--- config.mk ---
export PLATFORM = asap7
export DESIGN_NAME = mem_arbiter
export DESIGN_NICKNAME = d
export VERILOG_FILES = /design/src/rtl/mem_arbiter.sv
export SDC_FILE = /design/constraint.sdc
export NUM_CORES = 1
export LEC_CHECK = 0
export ABC_AREA = 1
export BUFFER_PORTS_ARGS = -buffer_cell BUFx2_ASAP7_75t_R
export CORE_ASPECT_RATIO = 1.25
export CORE_MARGIN = 3
export CORE_UTILIZATION = 56
export CORNER = WC
export CTS_CLUSTER_SIZE = 40
export DETAILED_ROUTE_END_ITERATION = 8
export HOLD_SLACK_MARGIN = 8.0
export PLACE_DENSITY = 0.95
export SYNTH_ARGS = -nofsm -noshare
export SYNTH_HDL_FRONTEND = slang
export SYNTH_SLANG_ARGS = --single-unit
export TNS_END_PERCENT = 30
--- constraint.sdc ---
# times in ps, capacitances in fF
create_clock -name clk_i -period 740 [get_ports clk_i]
set_input_delay 111 -clock clk_i [delete_from_list [all_inputs] [get_ports clk_i]]
set_output_delay 111 -clock clk_i [all_outputs]
set_load 2 [all_outputs]
--- src/rtl/mem_arbiter.sv ---
// Shares one memory port between fetch (I) and load/store (D); D wins ties except after MAX_D_STREAK back-to-back D grants with I waiting.
// Grant -> mem_req_o next cycle, done pulse on the cycle after mem_ready_i, then one DONE cycle before re-arbitration (3 cycles minimum).
module mem_arbiter #(
  parameter int ADDR_WIDTH   = 32,
  parameter int DATA_WIDTH   = 32,
  parameter int MAX_D_STREAK = 4
) (
  input  logic                  clk_i,
  input  logic                  rst_i,
  input  logic                  i_req_i,
  input  logic [ADDR_WIDTH-1:0] i_addr_i,
  output logic [DATA_WIDTH-1:0] i_rdata_o,
  output logic                  i_done_o,
  input  logic                  d_req_i,
  input  logic                  d_we_i,
  input  logic [ADDR_WIDTH-1:0] d_addr_i,
  input  logic [DATA_WIDTH-1:0] d_wdata_i,
  input  logic [2:0]            d_funct3_i,
  output logic [DATA_WIDTH-1:0] d_rdata_o,
  output logic                  d_done_o,
  output logic                  stall_f_o,
  output logic                  stall_m_o,
  output logic                  mem_req_o,
  output logic                  mem_we_o,
  output logic [ADDR_WIDTH-1:0] mem_addr_o,
  output logic [DATA_WIDTH-1:0] mem_wdata_o,
  output logic [2:0]            mem_funct3_o,
  input  logic                  mem_ready_i,
  input  logic [DATA_WIDTH-1:0] mem_rdata_i
);

  localparam int StreakW = $clog2(MAX_D_STREAK + 1);
  localparam logic [StreakW-1:0] MaxStreak = StreakW'(MAX_D_STREAK);

  typedef enum logic [1:0] {IDLE, BUSY_I, BUSY_D, DONE} state_t;

  state_t             state;
  logic [StreakW-1:0] streak;
  logic               grantD;

  // D wins unless I has been passed over MAX_D_STREAK times in a row.
  assign grantD = d_req_i && (!i_req_i || (streak < MaxStreak));

  assign stall_f_o = i_req_i & ~i_done_o;
  assign stall_m_o = d_req_i & ~d_done_o;

  always_ff @(posedge clk_i) begin
    if (rst_i) begin
      state        <= IDLE;
      streak       <= '0;
      mem_req_o    <= 1'b0;
      mem_we_o     <= 1'b0;
      mem_addr_o   <= '0;
      mem_wdata_o  <= '0;
      mem_funct3_o <= 3'b000;
      i_done_o     <= 1'b0;
      d_done_o     <= 1'b0;
      i_rdata_o    <= '0;
      d_rdata_o    <= '0;
    end else begin
      i_done_o <= 1'b0;
      d_done_o <= 1'b0;
      case (state)
        IDLE: begin
          if (grantD) begin
            state        <= BUSY_D;
            streak       <= i_req_i ? streak + StreakW'(1) : '0;
            mem_req_o    <= 1'b1;
            mem_we_o     <= d_we_i;
            mem_addr_o   <= d_addr_i;
            mem_wdata_o  <= d_wdata_i;
            mem_funct3_o <= d_funct3_i;
          end else if (i_req_i) begin
            state        <= BUSY_I;
            streak       <= '0;
            mem_req_o    <= 1'b1;
            mem_we_o     <= 1'b0;
            mem_addr_o   <= i_addr_i;
            mem_wdata_o  <= '0;
            mem_funct3_o <= 3'b010;
          end
        end
        BUSY_I: begin
          if (mem_ready_i) begin
            state     <= DONE;
            mem_req_o <= 1'b0;
            mem_we_o  <= 1'b0;
            i_done_o  <= 1'b1;
            i_rdata_o <= mem_rdata_i;
          end
        end
        BUSY_D: begin
          if (mem_ready_i) begin
            state     <= DONE;
            mem_req_o <= 1'b0;
            mem_we_o  <= 1'b0;
            d_done_o  <= 1'b1;
            // mem_we_o still reflects the granted access on this edge.
            if (!mem_we_o) d_rdata_o <= mem_rdata_i;
          end
        end
        DONE:    state <= IDLE;
        default: state <= IDLE;
      endcase
    end
  end

endmodule

# ---- Yosys cells after proc, flatten, opt, wreduce, memory -nomap -nowiden
# Index checks and enable logic that the tools add are counted.
dict set report classes {
  n_addsub 1
  order_cmp 1
  n_eq_ne 5
  mux 21
  bitwise_logic 7
  n_reduce_logical 14
}
# op n
set op_table {}
lappend op_table {{two-way mux 32 bit} 4}
lappend op_table {{two-way mux 3 bit} 5}
lappend op_table {{two-way mux 1 bit} 6}
lappend op_table {{two-way mux 2 bit} 3}
lappend op_table {{one-hot mux 2 bit (3 select lines)} 1}
lappend op_table {{AND reduction 2 bit} 3}
lappend op_table {{AND reduction 3 bit} 2}
lappend op_table {{OR reduction 2 bit} 3}
lappend op_table {{inverter 1 bit} 5}
lappend op_table {{equality test 2 bit, second input constant} 2}
lappend op_table {{one-hot mux 1 bit (2 select lines)} 2}
lappend op_table {{nonzero test 2 bit} 2}
lappend op_table {{adder 3 x 1 -> 3 bit, second input constant} 1}
lappend op_table {{< comparator 3 bit, second input constant} 1}
lappend op_table {{!= test 3 bit, second input constant} 1}
lappend op_table {{AND 1 bit} 2}
lappend op_table {{equality test 2 x 1 -> 1 bit, second input constant} 1}
lappend op_table {{logical NOT 2 bit} 1}
lappend op_table {{!= test 2 x 1 -> 1 bit, second input constant} 1}
lappend op_table {{logical AND 1 bit} 1}
lappend op_table {{logical NOT 1 bit} 1}
lappend op_table {{logical OR 1 bit} 1}
dict set report totals {
  register_bits 140
  wordCells 60
}

# ---- Longest topological paths before layout
# Gate-level depths: netlist of the first run.
dict set report logic_depth {
  word_depth 5
  mapped_depth 8
  mapped_depth_nobuf 6
}

# ---- Least setup slack after synthesis of the first run
# No wires, ideal clock.
dict set report synth_path {
  kind {register to register}
  from {register state[0]}
  to {register i_rdata_o[10]}
  setup_time_ps 30.0
  t_arrival_ps 327.5
  required_time_ps 710.0
  slack_ps 382.5
  stages_incl_launch_ff 7
  n_path_buf 2
  synth_period_minus_slack_ps 357.5
  path_cell_list {DFFHQNx1 INVx1 NAND3x1 BUFx3 BUFx3 OAI21x1 AOI21x1}
}
dict set report synth_between {
  elab_chain_len 2
}
# item line
set synth_rtl {}
lappend synth_rtl {{start, declared} 37} ;# state_t state;
lappend synth_rtl {{start signal, assigned} 49} ;# state <= IDLE;
lappend synth_rtl {{start signal, assigned} 66} ;# state <= BUSY_D;
lappend synth_rtl {{start signal, assigned} 74} ;# state <= BUSY_I;
lappend synth_rtl {{equality test 2 x 1 -> 1 bit} 63} ;# case (state)
lappend synth_rtl {{AND reduction 2 bit (no source line)} n/a}
lappend synth_rtl {{end signal, assigned} 89} ;# i_rdata_o <= mem_rdata_i;
lappend synth_rtl {{end, declared} 12} ;# output logic [DATA_WIDTH-1:0] i_rdata_o,
# No other way between the ends.
# A chain may end at the register's enable or synchronous reset.

# ---- Final worst setup path of the first run
dict set report layout_path {
  from {register state[1]}
  to {register mem_wdata_o[30]}
}
dict set report layout_between {
  elab_chain_len 2
}
# item line
set layout_rtl {}
lappend layout_rtl {{logical NOT 2 bit} 63}
lappend layout_rtl {{AND reduction 2 bit (no source line)} n/a}
lappend layout_rtl {{end signal, assigned} 71} ;# mem_wdata_o <= d_wdata_i;
lappend layout_rtl {{end, declared} 26} ;# output logic [DATA_WIDTH-1:0] mem_wdata_o,
# No other way between the ends.

==> run_results.csv, run 1 <==
group,metric,value,unit
synthesis,ys_seq_area_share,41.19,%
synthesis,synthSimpleGateAreaFrac,12.26,%
synthesis,synth.most_common_cell,"INVx1",
floorplanning,dieArea,373.6,um^2
placement,io_buffers,273,
grt,grt_pass1_vias,7076,
sta,finalMaxSlewViolations,0,
flow_run,cap_violations,0,
layout,finalNonFillerCells,1209,
floorplanning,coreArea,172.4,um^2
status,outcome,"complete, no violations",
sta,min_period_over_period,68.91,%
power_and_ir_drop,p_leak,1480,nW
sta,timing.fmax,1961,MHz
sta,hold_viol_final,0,
routing,ant_nets,0,
clocking,clkTransAtPathRegs,24,ps
placement,dp.cells,1177,
synthesis,async_flop_share,0,%
synthesis,netlist.area_leader.share,41.19,%
worst_hold_path,min_path_type,"input pin to register",
clocking,clock-root-buffer,"BUFx4",
synthesis,synth_common_cells,"240 x INVx1, 140 x DFFHQNx1, 133 x AOI21x1",
setup_path,r2r_cells,7,
synthesis,synthXorXnorAreaFrac,0,%
power_and_ir_drop,fin_total_pwr,0.6111,mW
sta,max-slew-margin-rel,15.62,%
floorplanning,initial_core_util,57.47,%
clocking,ctsResizeCount,0,
sta,worst_slew_pin_slew,270.0,ps
setup_path,crit_arrival,601,ps
clocking,clock_path_buffers,2,
synthesis,syn_area,99.10,um^2
routing,drc_errors,0,
synthesis,ys_types,23,
sta,holdWs,17.13,ps
clocking,cts_hold_buf,0,
setup_path,crit_type,"register to register",
placement,gp_congestion,0.5527,
routing,vias,7387,
setup_path,start_kind,"register",
layout,drive_gt1_share,32.43,%
sta,tns,0,ps
sta,rsz0062_at_grt,"false",
routing,drt-pass1-iter-count,4,
floorplanning,io_pins,274,
synthesis,synth_compound_area_share,31.54,%
worst_hold_path,hold_depth,3,
layout,nets,1225,
clocking,cts_setup_buffers,0,
clocking,cts.sinks,140,
synthesis,synthAdderAreaFrac,0,%
grt,grt_overflow,0,
clocking,clk_latency,121,ps
clocking,cts_buffers,17,
routing,wl,2583,um
layout,n_antenna_cell,0,
layout,syn2layout_area_growth,26.14,%
power_and_ir_drop,irDropWorstVdd,1.855,mV
synthesis,synth-main-ff-cell,"DFFHQNx1",
grt,grt_usage,8.307,%
synthesis,synth.area.top_cells,"DFFHQNx1 41%, AOI21x1 16%, OAI21x1 11%, INVx1 11%, NAND2x1 9.8%",
synthesis,ys_seq_elements,140,
floorplanning,row_count,54,
synthesis,yosys_warnings,1,
setup_path,end_kind,"register",
synthesis,synth_area_leader_cell,"DFFHQNx1",
synthesis,synth_comb_area_leader,"compound AO/OA/AOI/OAI gates",
floorplanning,dieWidth,17.90,um
sta,period_minus_slack,509.9,ps
synthesis,synthesis.nets,974,
clocking,tritoncts,"built",
clocking,htreeDepth,4,
routing,viasPerCell,6.110,
grt,grt_max_degree,66,
routing,wl_per_cell,2.136,um
floorplanning,die_height,20.87,um
setup_path,path_max_fanout,31,
synthesis,synth_cells,837,
power_and_ir_drop,p_per_area,4888,nW/um^2
grt,grt_first_pass_wirelength,3853,um
synthesis,avgSynthCellArea,0.1184,um^2
sta,setup_viol,0,
sta,clock_skew,7.249,ps
placement,dp_hpwl,2131,um
setup_path,cp.required,831,ps
routing,drtIter0Drc,188,
critical path: stages (launching register included):
cell      delay, ps
DFFHQNx1        123
NAND2x2          34
INVx1            34
OAI21x1          32
INVx2           112
BUFx2            92
NAND2x1          22
AOI21x1          19
report_power, final:
part | total [mW] | leakage [nW] | switching [mW] | internal (mW)
registers | 0.233 | 377 | 0.0106 | 0.222
logic | 0.191 | 988 | 0.117 | 0.0727
clock network | 0.187 | 115 | 0.0776 | 0.110
final timing paths:
check | slack, ps | to | start
max reg2reg | 230 | mem_wdata_o[30] | state[1]
min | 17 | mem_funct3_o[1] | d_funct3_i[1]
max | 230 | mem_wdata_o[30] | state[1]
min reg2reg | 78 | i_rdata_o[29] | i_rdata_o[29]
layer usage:
metal | track usage (%) | vias up | part of all wire, % | routed length (um)
M5 | 5.857 | 0 | 12 | 303
M2 | 13.96 | 3740 | 29 | 759
M4 | 7.053 | 186 | 17 | 445
M3 | 14.66 | 450 | 42 | 1074
M1 | - | 3011 | - | -
M6 | 0 | 0 | 0 | 0
M7 | 0 | - | 0 | 0
layout by cell type (no fill, tap or decap), drive strengths merged:
cell	n
NAND3	1
AOI21	133
OR3	1
NOR2	17
AOI211	5
DFFHQN	140
CKINVDC	2
OA21	34
OR2	1
INV	251
AND2	3
NAND2	112
AO21	1
OAI21	97
AND3	1
BUF	302
logic make-up after synthesis:
group | Yosys count
AO/OA/AOI/OAI | 270
buffers and inverters | 291
flip-flops | 140
AND/OR/NAND/NOR | 136
state kept, by name, summed over array words and instances, names as in the netlist:
signal	flops
d_done_o	1
d_rdata_o	32
mem_funct3_o	3
i_rdata_o	32
mem_addr_o	32
mem_wdata_o	32
state	2
i_done_o	1
streak	3
mem_req_o	1
mem_we_o	1
final cells by class:
cell class	instances	area (um^2)
inverters	242	10.69
well taps	108	3.149
clock inverters	11	1.560
multi-input cells	406	43.40
fillers	822	47.41
flip-flops and latches	140	40.82
repair buffers	281	20.82
clock buffers	21	4.564
through the flow:
stage / util (%) / setup WS, ps / cell area, um^2
floorplan: - / 382.5 / 99.10
global placement: 68.95 / 245.9 / 118.9
detailed placement: 68.95 / 239.5 / 118.9
CTS: 72.50 / 233.2 / 125.0
global route: 72.50 / 208.9 / 125.0
finish: 72.50 / 230.1 / 125.0
Power figures use the tool's default switching activity.
==> run 2: changes to the inputs <==
--- a/config.mk
+++ b/config.mk
@@ -5,16 +5,16 @@
 export SDC_FILE = /design/constraint.sdc
 export NUM_CORES = 1
 export LEC_CHECK = 0
-export ABC_AREA = 1
+export ABC_AREA = 0
 export BUFFER_PORTS_ARGS = -buffer_cell BUFx2_ASAP7_75t_R
 export CORE_ASPECT_RATIO = 1.25
 export CORE_MARGIN = 3
-export CORE_UTILIZATION = 56
+export CORE_UTILIZATION = 51
 export CORNER = WC
 export CTS_CLUSTER_SIZE = 40
 export DETAILED_ROUTE_END_ITERATION = 8
 export HOLD_SLACK_MARGIN = 8.0
-export PLACE_DENSITY = 0.95
+export PLACE_DENSITY = 0.89
 export SYNTH_ARGS = -nofsm -noshare
 export SYNTH_HDL_FRONTEND = slang
 export SYNTH_SLANG_ARGS = --single-unit
==> constraint.sdc (replaced) <==
# times in ps, capacitances in fF
create_clock -name clk_i -period 510 [get_ports clk_i]
set_input_delay 76.5 -clock clk_i [delete_from_list [all_inputs] [get_ports clk_i]]
set_output_delay 76.5 -clock clk_i [all_outputs]
set_load 2 [all_outputs]
==> run 2 against run 1 <==
  * Sequential share of layout area is 0.90 points higher
  * Synthesized cell count shrank 8.7%
  * Global-route usage decreased by 0.076 points
  * Setup slack lost 130 ps
  * Utilization decreased by 6.9 points
  * Routed wire length increased by 5.8%
  * Critical endpoint is now mem_wdata_o[7]
  * Highest routed layer unchanged
==> run_results.csv, run 2 <==
group,metric,value,unit
status,outcome,"complete, no violations",
power_and_ir_drop,swShare,25.55,%
synthesis,ys_types,23,
sta,clock_skew,8.076,ps
worst_hold_path,min_path_type,"input pin to register",
sta,tns,0,ps
setup_path,cp.required,625,ps
power_and_ir_drop,p_leak,1683,nW
sta,rsz0062_at_grt,"false",
routing,vias,7415,
layout,n_antenna_cell,0,
grt,grt_util_m4,7.567,%
synthesis,ys_seq_area_share,42.39,%
placement,dp_hpwl,2084,um
grt,grt_usage,8.231,%
grt,grt_max_degree,65,
floorplanning,die_height,21.36,um
floorplanning,dieArea,390.7,um^2
layout,final_common_cell,"BUFx2",
synthesis,yosys_warnings,1,
floorplanning,initial_core_util,51.96,%
flow_run,cap_violations,0,
sta,worst_slew_pin_slew,198.9,ps
floorplanning,io_pins,274,
synthesis,synthesis.nets,901,
sta,holdWs,16.86,ps
grt,top_usage_layer,"M3",
setup_path,end_kind,"register",
synthesis,synth.area.top_cells,"DFFHQNx1 42%, OA211x2 12%, OA21x2 7.1%, BUFx2 6.4%, INVx1 6.3%",
sta,max-slew-margin-rel,37.84,%
grt,grtUsagem3,14.98,%
placement,dpl_cell_area,110.8,um^2
clocking,tritoncts,"built",
clocking,htreeDepth,4,
clocking,cts_buffers,17,
grt,grt_overflow,0,
power_and_ir_drop,p_int,0.5525,mW
clocking,cts.sinks,140,
floorplanning,dieWidth,18.29,um
power_and_ir_drop,pwr-share-seq,40.7,%
synthesis,ys_seq_elements,140,
power_and_ir_drop,switchingPower,0.1902,mW
setup_path,crit_type,"register to register",
clocking,clock-root-buffer,"BUFx4",
sta,min_period_over_period,80.98,%
sta,timing.fmax,2421,MHz
layout,finalNonFillerCells,1142,
routing,drt-pass1-iter-count,4,
placement,gp_congestion,0.5482,
layout,nets,1155,
sta,finalMaxSlewViolations,0,
grt,grt_pass1_vias,7118,
synthesis,synth-main-ff-cell,"DFFHQNx1",
routing,drtIter0Drc,196,
floorplanning,row_count,56,
sta,setup_viol,0,
power_and_ir_drop,clkPwrFrac,36.8,%
synthesis,synth_area_leader_cell,"DFFHQNx1",
layout,final_cell_mix,"351 x BUFx2, 140 x DFFHQNx1, 138 x INVx1",
synthesis,synth_common_cells,"140 x DFFHQNx1, 138 x INVx1, 100 x OA211x2",
grt,grt_first_pass_wirelength,4005,um
routing,viasPerCell,6.493,
synthesis,netlist.area_leader.share,42.39,%
routing,wl_per_cell,2.393,um
synthesis,async_flop_share,0,%
synthesis,synth_cells,764,
setup_path,start_kind,"register",
sta,period_minus_slack,413.0,ps
clocking,clkTransAtPathRegs,23,ps
clocking,clk_latency,124,ps
setup_path,path_max_fanout,35,
floorplanning,coreArea,185.3,um^2
power_and_ir_drop,fin_total_pwr,0.7444,mW
routing,wl,2733,um
power_and_ir_drop,pwr-share-comb,22.6,%
layout,drive_gt1_share,60.97,%
placement,io_buffers,273,
setup_path,crit_arrival,528,ps
clocking,clock_path_buffers,2,
synthesis,synth.most_common_cell,"DFFHQNx1",
routing,drc_errors,0,
routing,ant_nets,0,
grt,grtUsagem2,13.81,%
synthesis,syn_area,96.30,um^2
placement,dp.cells,1041,
power_and_ir_drop,irDropWorstVdd,2.219,mV
layout,fin_area,121.7,um^2
synthesis,avgSynthCellArea,0.1260,um^2
power_and_ir_drop,p_per_area,6118,nW/um^2
layout,syn2layout_area_growth,26.34,%
setup_path,r2r_setup_slack,97,ps
sta,hold_viol_final,0,
==> run 2: cell types whose count changed after synthesis, moves of 44 or more <==
cell	delta
INVx1	-102
NAND2x1	-44
BUFx2	+54
OAI21x1	-95
AOI21x1	-130
OA211x2	+100
==> run 2: final cells by class <==
cell class | count | area, um^2
clock buffers | 25 | 5.249
clock inverters | 6 | 0.4811
fillers | 901 | 63.67
inverters | 141 | 6.240
multi-input cells | 359 | 39.13
flip-flops and latches | 140 | 40.82
well taps | 112 | 3.266
repair buffers | 359 | 26.48
==> run 2: per-layer routing <==
layer,wire length [um],part of all wire [%]
M7,0,0
M6,0,0
M5,246,9.0
M4,508,19
M3,1170,43
M2,807,30
==> run 2: logic make-up after synthesis <==
| family | synth area share, % |
|---|---|
| flip-flops | 42.39 |
| buffers and inverters | 16.97 |
| AND/OR/NAND/NOR | 12.66 |
| AO/OA/AOI/OAI | 27.98 |
==> run 2: path summary, 6_finish.rpt <==
kind	end	cells past startpoint	from
max	mem_wdata_o[7]	4	state[1]
min	mem_addr_o[20]	3	i_addr_i[20]
max reg2reg	mem_wdata_o[7]	4	state[1]
min reg2reg	streak[1]	2	streak[1]
==> run 2: repair_timing <==
item,4_1_cts,5_1_grt
hold buffers,66,4
gates resized for setup,0,0
endpoints found under the hold margin,102,5
setup buffers,0,0
==> run 2: worst max-delay path: stages, from the launching register on <==
cell	delay, ps
DFFHQNx1	101
OA211x2	72
OA211x2	118
AO22x2	74
AND2x4	31
==> run 2: through the flow <==
stage | util, % | setup WS (ps)
after floorplan | - | 151.0
final | 65.65 | 97.02
after detailed placement | 59.80 | 89.30
after global placement | 59.80 | 95.61
after global routing | 65.65 | 87.18
after CTS | 65.49 | 101.9
==> run 2: power groups by stage <==
stage | Combinational [mW] | Sequential [mW] | Clock, mW
2_1_floorplan | 0.125 | 0.310 | 0
3_3_place_gp | 0.159 | 0.311 | 0
3_5_place_dp | 0.161 | 0.311 | 0
4_1_cts | 0.169 | 0.303 | 0.276
5_1_grt | 0.177 | 0.304 | 0.284
6_report | 0.168 | 0.303 | 0.274
==> run 3: changes to the inputs <==
--- a/config.mk
+++ b/config.mk
@@ -9,12 +9,12 @@
 export BUFFER_PORTS_ARGS = -buffer_cell BUFx2_ASAP7_75t_R
 export CORE_ASPECT_RATIO = 1.25
 export CORE_MARGIN = 3
-export CORE_UTILIZATION = 51
+export CORE_UTILIZATION = 46
 export CORNER = WC
 export CTS_CLUSTER_SIZE = 40
 export DETAILED_ROUTE_END_ITERATION = 8
 export HOLD_SLACK_MARGIN = 8.0
-export PLACE_DENSITY = 0.89
+export PLACE_DENSITY = 0.85
 export SYNTH_ARGS = -nofsm -noshare
 export SYNTH_HDL_FRONTEND = slang
 export SYNTH_SLANG_ARGS = --single-unit
==> constraint.sdc (replaced) <==
# times in ps, capacitances in fF
create_clock -name clk_i -period 350 [get_ports clk_i]
set_input_delay 52.5 -clock clk_i [delete_from_list [all_inputs] [get_ports clk_i]]
set_output_delay 52.5 -clock clk_i [all_outputs]
set_load 2 [all_outputs]
==> run 3 against run 2 <==
  * Setup slack worse by 110 ps
  * Sequential cell count is the same
  * Clock power is 35% higher
  * Sequential share of layout area down 2.5 points
  * Hold slack worse by 2.2 ps
  * Register-to-register slack got worse by 110 ps
  * Cell count increased by 11%
  * Total power increased by 47%
  * The run now ends with setup timing unresolved
  * Sequential power up 46%
==> run_results.csv, run 3 (synthesis gave the netlist of run 2 again) <==
group,metric,value,unit
status,outcome,"finished, violations left",
status,violations,"setup timing",
layout,regArea,40.82,um^2
placement,io_buffers,273,
routing,drtIter0Drc,193,
power_and_ir_drop,irDropWorstVdd,2.997,mV
layout,n_antenna_cell,0,
placement,dpl_cell_area,113.5,um^2
clocking,cts.sinks,140,
sta,timing.fmax,2764,MHz
floorplanning,dieWidth,18.94,um
sta,finalMaxSlewViolations,0,
sta,period_minus_slack,361.8,ps
routing,wl_per_cell,2.442,um
placement,dp_hpwl,2146,um
placement,gp_congestion,0.5464,
sta,setup_viol,83,
routing,vias,8221,
clocking,clk_latency,122,ps
routing,wl,3082,um
layout,fin_area,131.7,um^2
grt,grt_overflow,0,
routing,ant_nets,0,
clocking,clock-root-buffer,"BUFx4",
power_and_ir_drop,p_per_area,8284,nW/um^2
clocking,clock_path_buffers,2,
setup_path,end_kind,"register",
setup_path,rr_startpoint,"state[0]",
clocking,tritoncts,"built",
layout,nets,1270,
floorplanning,die_height,22.18,um
power_and_ir_drop,p_leak,1843,nW
worst_hold_path,holdCritStartpoint,"mem_ready_i",
layout,final_core_util,64.05,%
sta,rsz0062_at_grt,"true",
setup_path,path_max_fanout,16,
grt,grt_first_pass_wirelength,4302,um
flow_run,cap_violations,0,
sta,tns,-484.3,ps
floorplanning,row_count,59,
setup_path,startpoint,"state[0]",
sta,fin_ws,-11.77,ps
layout,drive_gt1_share,65.38,%
setup_path,crit_type,"register to register",
sta,clock_skew,7.564,ps
grt,grt_max_degree,55,
setup_path,cp.required,448,ps
floorplanning,initial_core_util,46.84,%
sta,worst_slew_pin_slew,123.1,ps
routing,drc_errors,0,
sta,max-slew-margin-rel,61.54,%
power_and_ir_drop,fin_total_pwr,1.091,mW
routing,drt-pass1-iter-count,4,
floorplanning,dieArea,420.0,um^2
floorplanning,io_pins,274,
layout,final_common_cell,"BUFx2",
clocking,cts_buffers,17,
sta,hold_viol_final,0,
routing,viasPerCell,6.514,
layout,final_cell_mix,"442 x BUFx2, 140 x DFFHQNx1, 137 x INVx1",
sta,min_period_over_period,103.4,%
grt,grt_pass1_vias,7715,
sta,holdWs,14.65,ps
clocking,clkTransAtPathRegs,22,ps
floorplanning,coreArea,205.6,um^2
grt,grt_usage,8.169,%
clocking,htreeDepth,4,
layout,syn2layout_area_growth,36.73,%
layout,num-fill-cells,939,
layout,multiInputGateArea,39.21,um^2
setup_path,start_kind,"register",
worst_hold_path,min_path_type,"input pin to register",
setup_path,crit_arrival,460,ps
## run 3: worst paths after layout
kind / cells past startpoint / to / slack [ps]
min: 4 / d_done_o / 15
min reg2reg: 2 / streak[1] / 107
max: 6 / d_rdata_o[25] / -12
max reg2reg: 6 / d_rdata_o[25] / -12
## run 3: routing by layer
layer  wire length (um)  vias up  GRT usage (%)
M7                    0        -              0
M6                    0        0              0
M5                  238        0          3.700
M4                  504      188          6.593
M3                 1403      659          15.87
M2                  936     4214          14.15
M1                    -     3160              -
## run 3: per-stage QoR
stage	setup WS [ps]	cells
after floorplan	-5.456	764
after global placement	-0.4303	1067
after detailed placement	-10.02	1067
after CTS	-4.953	1231
after global routing	-18.20	1262
final	-11.77	1262
## run 3: critical path: stages, from the launching register on
cell and delay, ps:
DFFHQNx1 81, BUFx3 35, INVx2 12, OR4x2 92, BUFx12f 48, NAND2x1 22, OA211x2 44
## run 3: area by class of cell
type / count / area share, %
repair buffers: 474 / 27.89
flip-flops and latches: 140 / 31.00
inverters: 141 / 4.750
clock inverters: 7 / 0.4651
well taps: 118 / 2.613
multi-input cells: 359 / 29.78
clock buffers: 23 / 3.499
## run 3: timing repair
item                       in CTS  in global routing
setup buffers                   1                  0
pin swaps                       8                  7
hold buffers                  132                 28
hold endpoints to repair      137                 33
resized for setup              13                 12
cloned                          1                  3
setup endpoints to repair      95                109
## run 3: power by group
group / switching [mW] / total [mW] / internal [mW]
logic: 0.127 / 0.280 / 0.152
registers: 0.0151 / 0.441 / 0.425
clock network: 0.148 / 0.370 / 0.222
